**config.mk**
```make
export PLATFORM = ihp-sg13g2
export DESIGN_NAME = atpg_entry_ctl
export DESIGN_NICKNAME = d
export VERILOG_FILES = /design/src/rtl/atpg_entry_ctl.sv
export SDC_FILE = /design/constraint.sdc
export NUM_CORES = 1
export LEC_CHECK = 0
export BUFFER_PORTS_ARGS = -buffer_cell sg13g2_buf_4
export CAP_MARGIN = 20
export CORE_MARGIN = 20
export CORE_UTILIZATION = 50
export DETAILED_ROUTE_END_ITERATION = 12
export PLACE_DENSITY = 0.73
export SETUP_SLACK_MARGIN = 0.02
export SLEW_MARGIN = 15
export SYNTH_ARGS = -nofsm -noshare
export SYNTH_HDL_FRONTEND = slang
export SYNTH_SLANG_ARGS = --single-unit
```
**constraint.sdc**
```tcl
create_clock -name clk -period 1.3 [get_ports clk]
set_clock_uncertainty 0.15 [all_clocks]
set_input_delay 0.195 -clock clk [delete_from_list [all_inputs] [get_ports clk]]
set_output_delay 0.195 -clock clk [all_outputs]
set_load 0.02 [all_outputs]
```
**src/rtl/atpg_entry_ctl.sv**
```systemverilog
// atpg_entry_ctl: TST/SCL/SDA keyed test-mode entry controller gating ATPG scan configuration
module atpg_entry_ctl #(
  parameter int              KEY_W    = 16,
  parameter logic [KEY_W-1:0] KEY     = 16'hA5C3,
  parameter int              SYNC_STG = 2,
  parameter int              TMO_W    = 8,
  parameter int              MAX_FAIL = 3
) (
  input  logic       clk,
  input  logic       rstz,
  input  logic       tst_pin,
  input  logic       scl_pin,
  input  logic       sda_pin,
  output logic       atpg_mode,
  output logic       entry_err,
  output logic [1:0] fail_cnt,
  output logic       perm_lock,
  output logic [2:0] state
);
  localparam int CW = $clog2(KEY_W + 1);
  typedef enum logic [2:0] {IDLE = 3'd0, SHIFT = 3'd1, CHECK = 3'd2, ATPG = 3'd3, LOCK = 3'd4} state_e;
  state_e state_q, state_d;
  logic [SYNC_STG-1:0] tst_sync_q, tst_sync_d, scl_sync_q, scl_sync_d, sda_sync_q, sda_sync_d;
  logic tst_prev_q, scl_prev_q;
  logic [KEY_W-1:0] sr_q, sr_d;
  logic [CW-1:0] cnt_q, cnt_d;
  logic [TMO_W-1:0] tmr_q, tmr_d;
  logic [1:0] fail_q, fail_d, fail_inc;
  logic lock_q, lock_d, err_q, err_d, atpg_q, atpg_d;
  logic tst_s, scl_s, sda_s, tst_rise, tst_fall, scl_rise;
  assign tst_sync_d = {tst_sync_q[SYNC_STG-2:0], tst_pin};
  assign scl_sync_d = {scl_sync_q[SYNC_STG-2:0], scl_pin};
  assign sda_sync_d = {sda_sync_q[SYNC_STG-2:0], sda_pin};
  assign tst_s = tst_sync_q[SYNC_STG-1];
  assign scl_s = scl_sync_q[SYNC_STG-1];
  assign sda_s = sda_sync_q[SYNC_STG-1];
  assign tst_rise = tst_s & ~tst_prev_q;
  assign tst_fall = ~tst_s & tst_prev_q;
  assign scl_rise = scl_s & ~scl_prev_q;
  assign fail_inc = fail_q + {1'b0, ~&fail_q};
  always_comb begin
    state_d = state_q;
    sr_d = sr_q;
    cnt_d = cnt_q;
    tmr_d = tmr_q;
    fail_d = fail_q;
    err_d = 1'b0;
    case (state_q)
      IDLE:
        if (tst_rise && !lock_q) begin
          state_d = SHIFT;
          sr_d = '0;
          cnt_d = '0;
          tmr_d = '0;
        end
      SHIFT:
        // abort beats a completed key, an SCL edge and a timeout alike
        if (tst_fall) state_d = IDLE;
        else if (cnt_q == CW'(KEY_W)) state_d = CHECK;
        else if (scl_rise) begin
          sr_d = {sr_q[KEY_W-2:0], sda_s};
          cnt_d = cnt_q + CW'(1);
          tmr_d = '0;
        end else if (&tmr_q) begin
          state_d = LOCK;
          err_d = 1'b1;
          fail_d = fail_inc;
        end else tmr_d = tmr_q + TMO_W'(1);
      CHECK:
        if (tst_fall) state_d = IDLE;
        else if (sr_q == KEY) begin
          state_d = ATPG;
          fail_d = '0;
        end else begin
          state_d = LOCK;
          err_d = 1'b1;
          fail_d = fail_inc;
        end
      ATPG, LOCK: state_d = tst_fall ? IDLE : state_q;
      default: state_d = IDLE;
    endcase
    lock_d = lock_q | (fail_d >= 2'(MAX_FAIL));
    atpg_d = state_d == ATPG;
  end
  always_ff @(posedge clk or negedge rstz) begin
    if (!rstz) begin
      tst_sync_q <= '0;
      scl_sync_q <= '0;
      sda_sync_q <= '0;
      tst_prev_q <= 1'b0;
      scl_prev_q <= 1'b0;
      state_q <= IDLE;
      sr_q <= '0;
      cnt_q <= '0;
      tmr_q <= '0;
      fail_q <= '0;
      lock_q <= 1'b0;
      err_q <= 1'b0;
      atpg_q <= 1'b0;
    end else begin
      tst_sync_q <= tst_sync_d;
      scl_sync_q <= scl_sync_d;
      sda_sync_q <= sda_sync_d;
      tst_prev_q <= tst_s;
      scl_prev_q <= scl_s;
      state_q <= state_d;
      sr_q <= sr_d;
      cnt_q <= cnt_d;
      tmr_q <= tmr_d;
      fail_q <= fail_d;
      lock_q <= lock_d;
      err_q <= err_d;
      atpg_q <= atpg_d;
    end
  end
  assign atpg_mode = atpg_q;
  assign entry_err = err_q;
  assign fail_cnt = fail_q;
  assign perm_lock = lock_q;
  assign state = state_q;
endmodule

```
==> flow_summary.yaml, run 1 <==
run_status:
  status: "complete, but fails checks"
  violations: "setup timing"
cells_and_area:
  finalNonFillerCells: 300
  final_layout_size_suffix_gt1_share_pct: 18.3
  final_util_pct: 65.0
  nFillCells: 352
  antenna_cells: 0
  area_growth_pct: 24.3
  finalNetCount: 300
  regArea_um2: 2220
  multi_input_area_um2: 1370
sta:
  hold_ws_ns: 0.0259
  setup_violations: 29
  rsz0062_at_grt: "yes"
  tightest_slew_ns: 0.224
  hold_viol_final: 0
  max_slew_margin_pct: 91.1
  fin_tns_setup_ns: -0.732
  max_freq_ghz: 0.740
  period_share_pct: 104
  final.min_clock_period_ns: 1.35
  fin_ws_ns: -0.0505
  drv_slew: 0
  drv_fanout: 0
critical_path:
  required_ns: 1.25
  cpMaxStageDelayCell: "nand4_1"
  critPathMaxStageDelay_ns: 0.20
  start_kind: "flip-flop"
  reg2reg_depth: 6
  end_kind: "flip-flop"
  crit_chain: "nand4_1 -> nor4_2 -> nand3b_1 -> a21oi_2 -> buf_2 -> o21ai_1"
  worstSetupPathType: "flip-flop to flip-flop"
  arrival_ns: 1.30
  critical_path.max_fanout: 6
  cp_num_buf_inv: 1
  cp_num_cells: 6
  cpLargestDelayFamily: "simple AND/OR/NAND/NOR gates"
logic_synthesis:
  syn_inst: 214
  synth_cell_types: 26
  syn_area_um2: 3740
  synthesis.nets: 219
  yosysWarnings: 1
  syn_avg_cell_area_um2: 17.5
  synth_top_cell_area_share_pct: 59.0
  synthTopCellsByArea: "dfrbpq_1 59%, o21ai_1 7.0%, nand2_1 5.2%"
  yosys.area.top_type: "dfrbpq_1"
  synth-seq-cells: 45
  seq_area_frac_synth_pct: 59.0
route:
  wirelength_um: 6190
  avgViaCountPerCell: 5.76
  detail-route-antenna-nets: 0
  metal3WireLength_um: 2680
  drc: 0
  dr.first_iter.drc_count: 82
  via_count: 1727
  wl_per_cell_um: 20.6
  wl_metal2_um: 3460
  firstDrtPassIters: 4
  dr_wl_metal4_um: 58
floorplan:
  placementRows: 22
  num_io_pins: 13
  die-area_um2: 16000
  die_w_um: 126
  tap-cell-count: 0
  coreArea_um2: 7150
  start_util_pct: 52.3
  die_h_um: 126
place:
  hpwl_um: 4690
  dp.cells: 271
  port_buffers: 12
  place_congestion: 0.482
clock_network:
  numCtsBuffers: 9
  clock_path_buffers: 2
  htreeDepth: 3
  root_buffer: "buf_4"
  path_clk_slew_ns: 0.05
  cts_tree: "built"
  clk_latency_ns: 0.23
  numClockSinks: 45
power_and_ir_drop:
  swShare_pct: 18.7
  p_seq_share_pct: 66.9
  irDropWorstVdd_uv: 5770
  switchingPower_w: 0.000561
  finalPower_w: 0.00300
  combPwrFrac_pct: 12.9
  clkPwrFrac_pct: 20.2
  p_int_w: 0.00244
  power_density_nw_per_um2: 646
  leakage_nw: 185
global_route:
  grt_pass1_vias: 1815
  grtUsageTotal_pct: 5.73
  grt_util_metal3_pct: 8.85
  grt_use_metal2_pct: 14.8
  grt.metal4_usage_pct: 0
  grt_max_degree: 9
  grt_overflow: 0
  grt_antenna_before_repair: 0
  gr-max-usage-layer: "Metal2"
  grt_pass1_wl_um: 10300
hold_path:
  min_path_type: "input pin to async pin"
job:
  cap_violations: 0
[cells in the mapped netlist (all sizes together)]
cell and instances:
inv 25, and4 1, a22oi 3, or3 5, and3 1, or2 2
nand3 10, and2 2, nor4 7, nor3 5, nand2b 4, nand2 27
dfrbpq 45, buf 6, o21ai 29, nor2 8, a21oi 11, nor2b 3
a21o 8, nand3b 2, nand4 10
[layout make-up]
cell class	count	share of cell area, %
clock inverter	3	0.352
inverter	25	2.93
clock buffer	13	3.44
timing repair buffer	76	16.1
sequential	45	47.8
multi-input combinational	138	29.4
[cells by family after synthesis]
kind of cell,count (synthesis),share of synthesized area [%]
AO/OA/AOI/OAI,51,13.5
AND/OR/NAND/NOR,87,22.1
flip-flops,45,59.0
buffers and inverters,31,5.39
[state kept, by name, summed over array words and instances, names as in the netlist, 2 cells and up]
name / flops
cnt_q: 5
fail_cnt: 2
scl_sync_q: 2
sda_sync_q: 2
sr_q: 16
state: 3
tmr_q: 8
tst_sync_q: 2
[stage by stage]
step / worst slack [ns] / instance area, µm²
floorplan: -0.0763 / 3760
global placement: 0.00726 / 4270
detailed placement: -0.0584 / 4270
CTS: -0.0379 / 4570
global route: -0.115 / 4640
finish: -0.0505 / 4640
[layout by cell type, fill, tap and decap left out, drive strengths merged]
| cell type | instances |
|---|---|
| buf | 86 |
| or3 | 5 |
| nor2 | 8 |
| nand2 | 27 |
| or2 | 2 |
| a21oi | 11 |
| inv | 28 |
| and3 | 1 |
| nor2b | 3 |
| nand4 | 10 |
| a21o | 8 |
| nand3b | 2 |
| nand3 | 10 |
| o21ai | 29 |
| nor4 | 7 |
| dlygate4sd3 | 3 |
| and2 | 2 |
| and4 | 1 |
| a22oi | 3 |
| nor3 | 5 |
| nand2b | 4 |
| dfrbpq | 45 |
[power groups by stage]
stage / Combinational, W / Sequential [W] / Clock (W)
floorplan: 0.000172 / 0.00206 / 0
global placement: 0.000344 / 0.00203 / 0
detailed placement: 0.000351 / 0.00203 / 0
CTS: 0.000372 / 0.00201 / 0.000629
global route: 0.000425 / 0.00201 / 0.000673
finish: 0.000386 / 0.00201 / 0.000607
[layer usage]
layer / vias up / share of wire (%)
Metal5: - / 0
Metal4: 0 / 0.94
Metal2: 761 / 56
Metal3: 22 / 43
Metal1: 944 / -
[worst paths after layout]
| check | from | end | slack [ns] |
|---|---|---|---|
| worst max-delay path | tmr_q[3] | sr_q[11] | -0.05 |
| worst min-delay path | rstz | tmr_q[0] | 0.03 |
| worst max register to register | tmr_q[3] | sr_q[11] | -0.05 |
| worst min register to register | sda_sync_q[0] | sda_sync_q[1] | 0.05 |
| max in group asynchronous | rstz | entry_err | 0.66 |
| min in group clk | sda_sync_q[0] | sda_sync_q[1] | 0.05 |
[timing repair]
| action | 4_1_cts | 5_1_grt |
|---|---|---|
| pin swaps | 13 | 13 |
| endpoints found under the hold margin | 3 | 0 |
| hold buffers | 3 | 0 |
| setup endpoints to repair | 31 | 37 |
| gates resized for setup | 6 | 10 |
| cloned | 0 | 0 |
| setup buffers | 5 | 5 |
Power figures use the tool's default switching activity.
==> run 2, diff against run 1 <==
- GPL_TIMING_DRIVEN: unset -> 0
==> run 2 against run 1 <==
Against the previous run: power rose by 4.6%; die area is the same; register-to-register slack got worse by 0.20 ns; worst setup slack got worse by 0.20 ns; the flow still finishes with violations (setup timing); non-clock buffer count shrank 11; count of clock-buffer cells in the layout unchanged; combinational power increased by 27%; critical path depth increased by 2; via count increased by 5.3%.
==> flow_summary.yaml, run 2 (synthesis results as in run 1) <==
sta:
  drv_slew: 0
  hold_viol_final: 0
  tightest_slew_ns: 0.343
  setup_violations: 34
  fin_tns_setup_ns: -5.87
  period_share_pct: 119
  final.min_clock_period_ns: 1.55
  max_slew_margin_pct: 86.3
  rsz0062_at_grt: "yes"
  fin_ws_ns: -0.252
  max_freq_ghz: 0.644
  drv_fanout: 0
cells_and_area:
  largest_register: "sr_q"
  nFillCells: 334
  reg.largest.list: "sr_q x16, tmr_q x8, cnt_q x5"
  finalNonFillerCells: 289
  final_util_pct: 67.2
  area_growth_pct: 28.6
  largest_register_ffs: 16
  final_layout_size_suffix_gt1_share_pct: 21.8
  final_common_cell: "buf_1"
  postLayoutCellArea_um2: 4800
  antenna_cells: 0
  finalNetCount: 289
  mostFrequentLayoutCells: "39 x buf_1, 37 x dfrbpq_1, 29 x o21ai_1"
power_and_ir_drop:
  leakage_nw: 179
  finalPower_w: 0.00314
  p_int_w: 0.00254
  swShare_pct: 19.1
  power_density_nw_per_um2: 653
  combPwrFrac_pct: 15.6
  switchingPower_w: 0.000600
  p_seq_share_pct: 65.1
  irDropWorstVdd_uv: 4770
  clkPwrFrac_pct: 19.3
route:
  drc: 0
  wl_per_cell_um: 24.1
  avgViaCountPerCell: 6.29
  via_count: 1819
  detail-route-antenna-nets: 0
  wirelength_um: 6980
  dr.first_iter.drc_count: 85
  firstDrtPassIters: 4
hold_path:
  holdPathStages: 0
  min_path_type: "flip-flop to flip-flop"
global_route:
  grt_pass1_vias: 1756
  grt_pass1_wl_um: 10800
  grt_antenna_before_repair: 0
  grt_max_degree: 9
  grt_overflow: 0
  grtUsageTotal_pct: 6.13
critical_path:
  path_common_cell: "buf_8"
  crit_chain: "nand3_1 -> nor4_2 -> nand3b_1 -> a21oi_2 -> buf_8 -> buf_1 -> buf_8 -> o21ai_1"
  critPathMaxStageDelay_ns: 0.23
  start_kind: "flip-flop"
  cpMaxStageDelayCell: "dfrbpq_2"
  cp_num_cells: 8
  worstSetupPathType: "flip-flop to flip-flop"
  required_ns: 1.25
  cp_num_buf_inv: 3
  cpLargestDelayFamily: "simple AND/OR/NAND/NOR gates"
  end_kind: "flip-flop"
  critical_path.max_fanout: 7
  arrival_ns: 1.50
  reg2reg_depth: 8
floorplan:
  start_util_pct: 52.3
  coreArea_um2: 7150
  placementRows: 22
  die-area_um2: 16000
  die_h_um: 126
  num_io_pins: 13
  tap-cell-count: 0
  die_w_um: 126
place:
  place_congestion: 0.476
  hpwl_um: 4240
  dp.cells: 241
  place_area_um2: 4040
  port_buffers: 12
clock_network:
  clk_latency_ns: 0.23
  clock_path_buffers: 2
  numCtsBuffers: 9
  htreeDepth: 3
  cts_tree: "built"
  root_buffer: "buf_4"
  numClockSinks: 45
  path_clk_slew_ns: 0.05
job:
  cap_violations: 0
run_status:
  violations: "setup timing"
  status: "complete, but fails checks"
run 2: worst register-to-register path, stage by stage, from the launching register on:
cell and delay [ns]:
dfrbpq_2 0.23, nand3_1 0.17, nor4_2 0.22, nand3b_1 0.17, a21oi_2 0.11, buf_8 0.11
buf_1 0.08, buf_8 0.09, o21ai_1 0.10
run 2: cell type report:
| cell class | instances | area (µm²) | share of cell area (%) |
|---|---|---|---|
| sequential | 45 | 2220 | 46.2 |
| clock buffer | 13 | 160 | 3.32 |
| multi-input combinational | 138 | 1420 | 29.6 |
| clock inverter | 3 | 16.3 | 0.340 |
| inverter | 25 | 138 | 2.87 |
| timing repair buffer | 61 | 762 | 15.9 |
| buffer | 4 | 85.3 | 1.78 |
run 2: repair_timing:
action,4_1_cts,5_1_grt
resized for setup,33,14
setup buffers,24,7
hold endpoints to repair,3,0
pin swaps,14,19
endpoints found under the setup margin,37,34
hold buffers,3,0
gates cloned,0,0
run 2: power groups by stage:
stage               clock (W)  combinational [W]  sequential (W)
finish               0.000604           0.000489         0.00204
global route         0.000670           0.000520         0.00205
CTS                  0.000618           0.000444         0.00204
detailed placement          0           0.000268         0.00207
global placement            0           0.000243         0.00207
floorplan                   0           0.000172         0.00206
run 2: per-layer routing:
metal	global-route usage [%]	vias up	wire (µm)
Metal5	0	-	0
Metal2	16.8	830	3800
Metal3	8.78	68	2810
Metal1	-	921	-
Metal4	0	0	366
run 2: through the flow:
| step | hold slack, ns | setup WS (ns) |
|---|---|---|
| floorplan | 0.0336 | -0.0763 |
| global placement | 0.0337 | -0.316 |
| detailed placement | 0.0355 | -0.634 |
| CTS | 0.0487 | -0.146 |
| global route | 0.0534 | -0.316 |
| finish | 0.0447 | -0.252 |
run 2: final timing paths:
kind	start	to	slack [ns]
max in group asynchronous	rstz	cnt_q[2]	0.32
min reg2reg	scl_sync_q[0]	scl_sync_q[1]	0.04
max	tmr_q[4]	sr_q[15]	-0.25
min	scl_sync_q[0]	scl_sync_q[1]	0.04
max reg2reg	tmr_q[4]	sr_q[15]	-0.25
min in group asynchronous	rstz	state[1]	0.11
==> run 3, diff against run 2 <==
- TNS_END_PERCENT: unset -> 1
==> run 3 against run 2 <==
Against the previous run: the flow still finishes with violations (setup timing); global-route usage decreased by 0.33 points; routed wire length decreased by 5.6%; flip-flop and latch count unchanged; sequential share of layout area increased by 1.0 points; sequential power about the same; first-iteration DRC count increased by 24%; power decreased by 2.2%; register-to-register slack improved by 0.08 ns; worst setup slack improved by 0.075 ns; utilization decreased by 1.5 points; final cell count increased by 0.69%.
==> flow_summary.yaml, run 3 (synthesis results as in run 1) <==
clock_network:
  cts_tree: "built"
  htreeDepth: 3
  clock_path_buffers: 2
  clk_latency_ns: 0.23
  numCtsBuffers: 9
  path_clk_slew_ns: 0.05
  numClockSinks: 45
  root_buffer: "buf_4"
cells_and_area:
  final_layout_size_suffix_gt1_share_pct: 19.6
  largest_register_ffs: 16
  multi_input_area_um2: 1410
  postLayoutCellArea_um2: 4700
  largest_register: "sr_q"
  finalNetCount: 291
  area_growth_pct: 25.7
  nFillCells: 349
  reg.largest.list: "sr_q x16, tmr_q x8, cnt_q x5"
  mostFrequentLayoutCells: "44 x buf_1, 37 x dfrbpq_1, 29 x o21ai_1"
  final_util_pct: 65.7
  final_common_cell: "buf_1"
  antenna_cells: 0
  regArea_um2: 2220
global_route:
  grt_use_metal2_pct: 15.0
  grt_antenna_before_repair: 0
  grt.metal4_usage_pct: 0
  grt_util_metal3_pct: 8.96
  grt_max_degree: 9
  grt_pass1_vias: 1718
  gr-max-usage-layer: "Metal2"
  grt_pass1_wl_um: 10400
  grt_overflow: 0
  grtUsageTotal_pct: 5.81
place:
  port_buffers: 12
  place_congestion: 0.476
  place_area_um2: 4040
  post-place-ws_ns: -0.636
  hpwl_um: 4230
floorplan:
  tap-cell-count: 0
  placementRows: 22
  start_util_pct: 52.3
  num_io_pins: 13
  die-area_um2: 16000
  coreArea_um2: 7150
  die_h_um: 126
  die_w_um: 126
sta:
  tightest_slew_ns: 0.324
  max_freq_ghz: 0.677
  drv_fanout: 0
  fin_ws_ns: -0.177
  setup_violations: 34
  hold_ws_ns: 0.0462
  max_slew_margin_pct: 87.1
  rsz0062_at_grt: "yes"
  hold_viol_final: 0
  period_share_pct: 114
  fin_tns_setup_ns: -4.05
  drv_slew: 0
  final.min_clock_period_ns: 1.48
critical_path:
  crit_chain: "nand4_1 -> nor4_2 -> nand3b_1 -> a21oi_2 -> buf_8 -> buf_16 -> buf_16 -> o21ai_1"
  critical_path.max_fanout: 8
  start_kind: "flip-flop"
  cpMaxStageDelayCell: "dfrbpq_2"
  worstSetupPathType: "flip-flop to flip-flop"
  end_kind: "flip-flop"
  required_ns: 1.24
  critPathMaxStageDelay_ns: 0.20
  arrival_ns: 1.42
  cpLargestDelayFamily: "simple AND/OR/NAND/NOR gates"
  path_common_cell: "buf_16"
  rrSetupSlack_ns: -0.18
  cp_num_buf_inv: 3
run_status:
  violations: "setup timing"
  status: "complete, but fails checks"
power_and_ir_drop:
  irDropWorstVdd_uv: 3560
  leakage_nw: 181
  power_density_nw_per_um2: 653
route:
  dr.first_iter.drc_count: 105
  via_count: 1751
  firstDrtPassIters: 4
  wl_per_cell_um: 22.6
  avgViaCountPerCell: 6.02
  detail-route-antenna-nets: 0
  drc: 0
  wirelength_um: 6590
hold_path:
  min_path_type: "flip-flop to flip-flop"
job:
  cap_violations: 0
[run 3: cell types whose count changed in the layout (fill, tap and decap cells not counted), moves of 2 or more]
cell / delta
a21oi_1: +3
a21oi_2: -3
buf_8: -2
buf_1: +5
buf_16: -2
[run 3: where the power goes]
| part | switching, W | internal [W] |
|---|---|---|
| Combinational | 0.000218 | 0.000204 |
| Clock | 0.000311 | 0.000296 |
| Sequential | 0.0000567 | 0.00198 |
[run 3: metrics by stage]
step | cells | total power [W]
after floorplan | 214 | 0.00223
after global placement | 226 | 0.00231
after detailed placement | 241 | 0.00234
after CTS | 282 | 0.00305
after global routing | 291 | 0.00316
final | 291 | 0.00307
[run 3: worst paths after layout]
kind	endpoint	cells past startpoint	from
min in group asynchronous	tmr_q[1]	2	rstz
min	scl_sync_q[1]	0	scl_sync_q[0]
min reg2reg	scl_sync_q[1]	0	scl_sync_q[0]
max reg2reg	sr_q[7]	8	tmr_q[2]
max in group asynchronous	cnt_q[1]	4	rstz
max	sr_q[7]	8	tmr_q[2]
[run 3: layout make-up]
cell class                 instances  share of cell area [%]
clock inverter                     3                   0.348
multi-input combinational        138                    29.9
sequential                        45                    47.2
timing repair buffer              62                    14.4
buffer                             5                    1.78
inverter                          25                    2.90
clock buffer                      13                    3.40
[run 3: metal layers]
layer	routed length, µm	up-vias
Metal1	-	920
Metal2	3610	800
Metal3	2840	31
Metal4	137	0
Metal5	0	-
[run 3: repair_timing]
item	CTS	global route
pin swaps	12	10
endpoints found under the hold margin	3	0
resized for setup	32	3
hold buffers	3	0
setup buffers	23	11
setup endpoints to repair	37	37
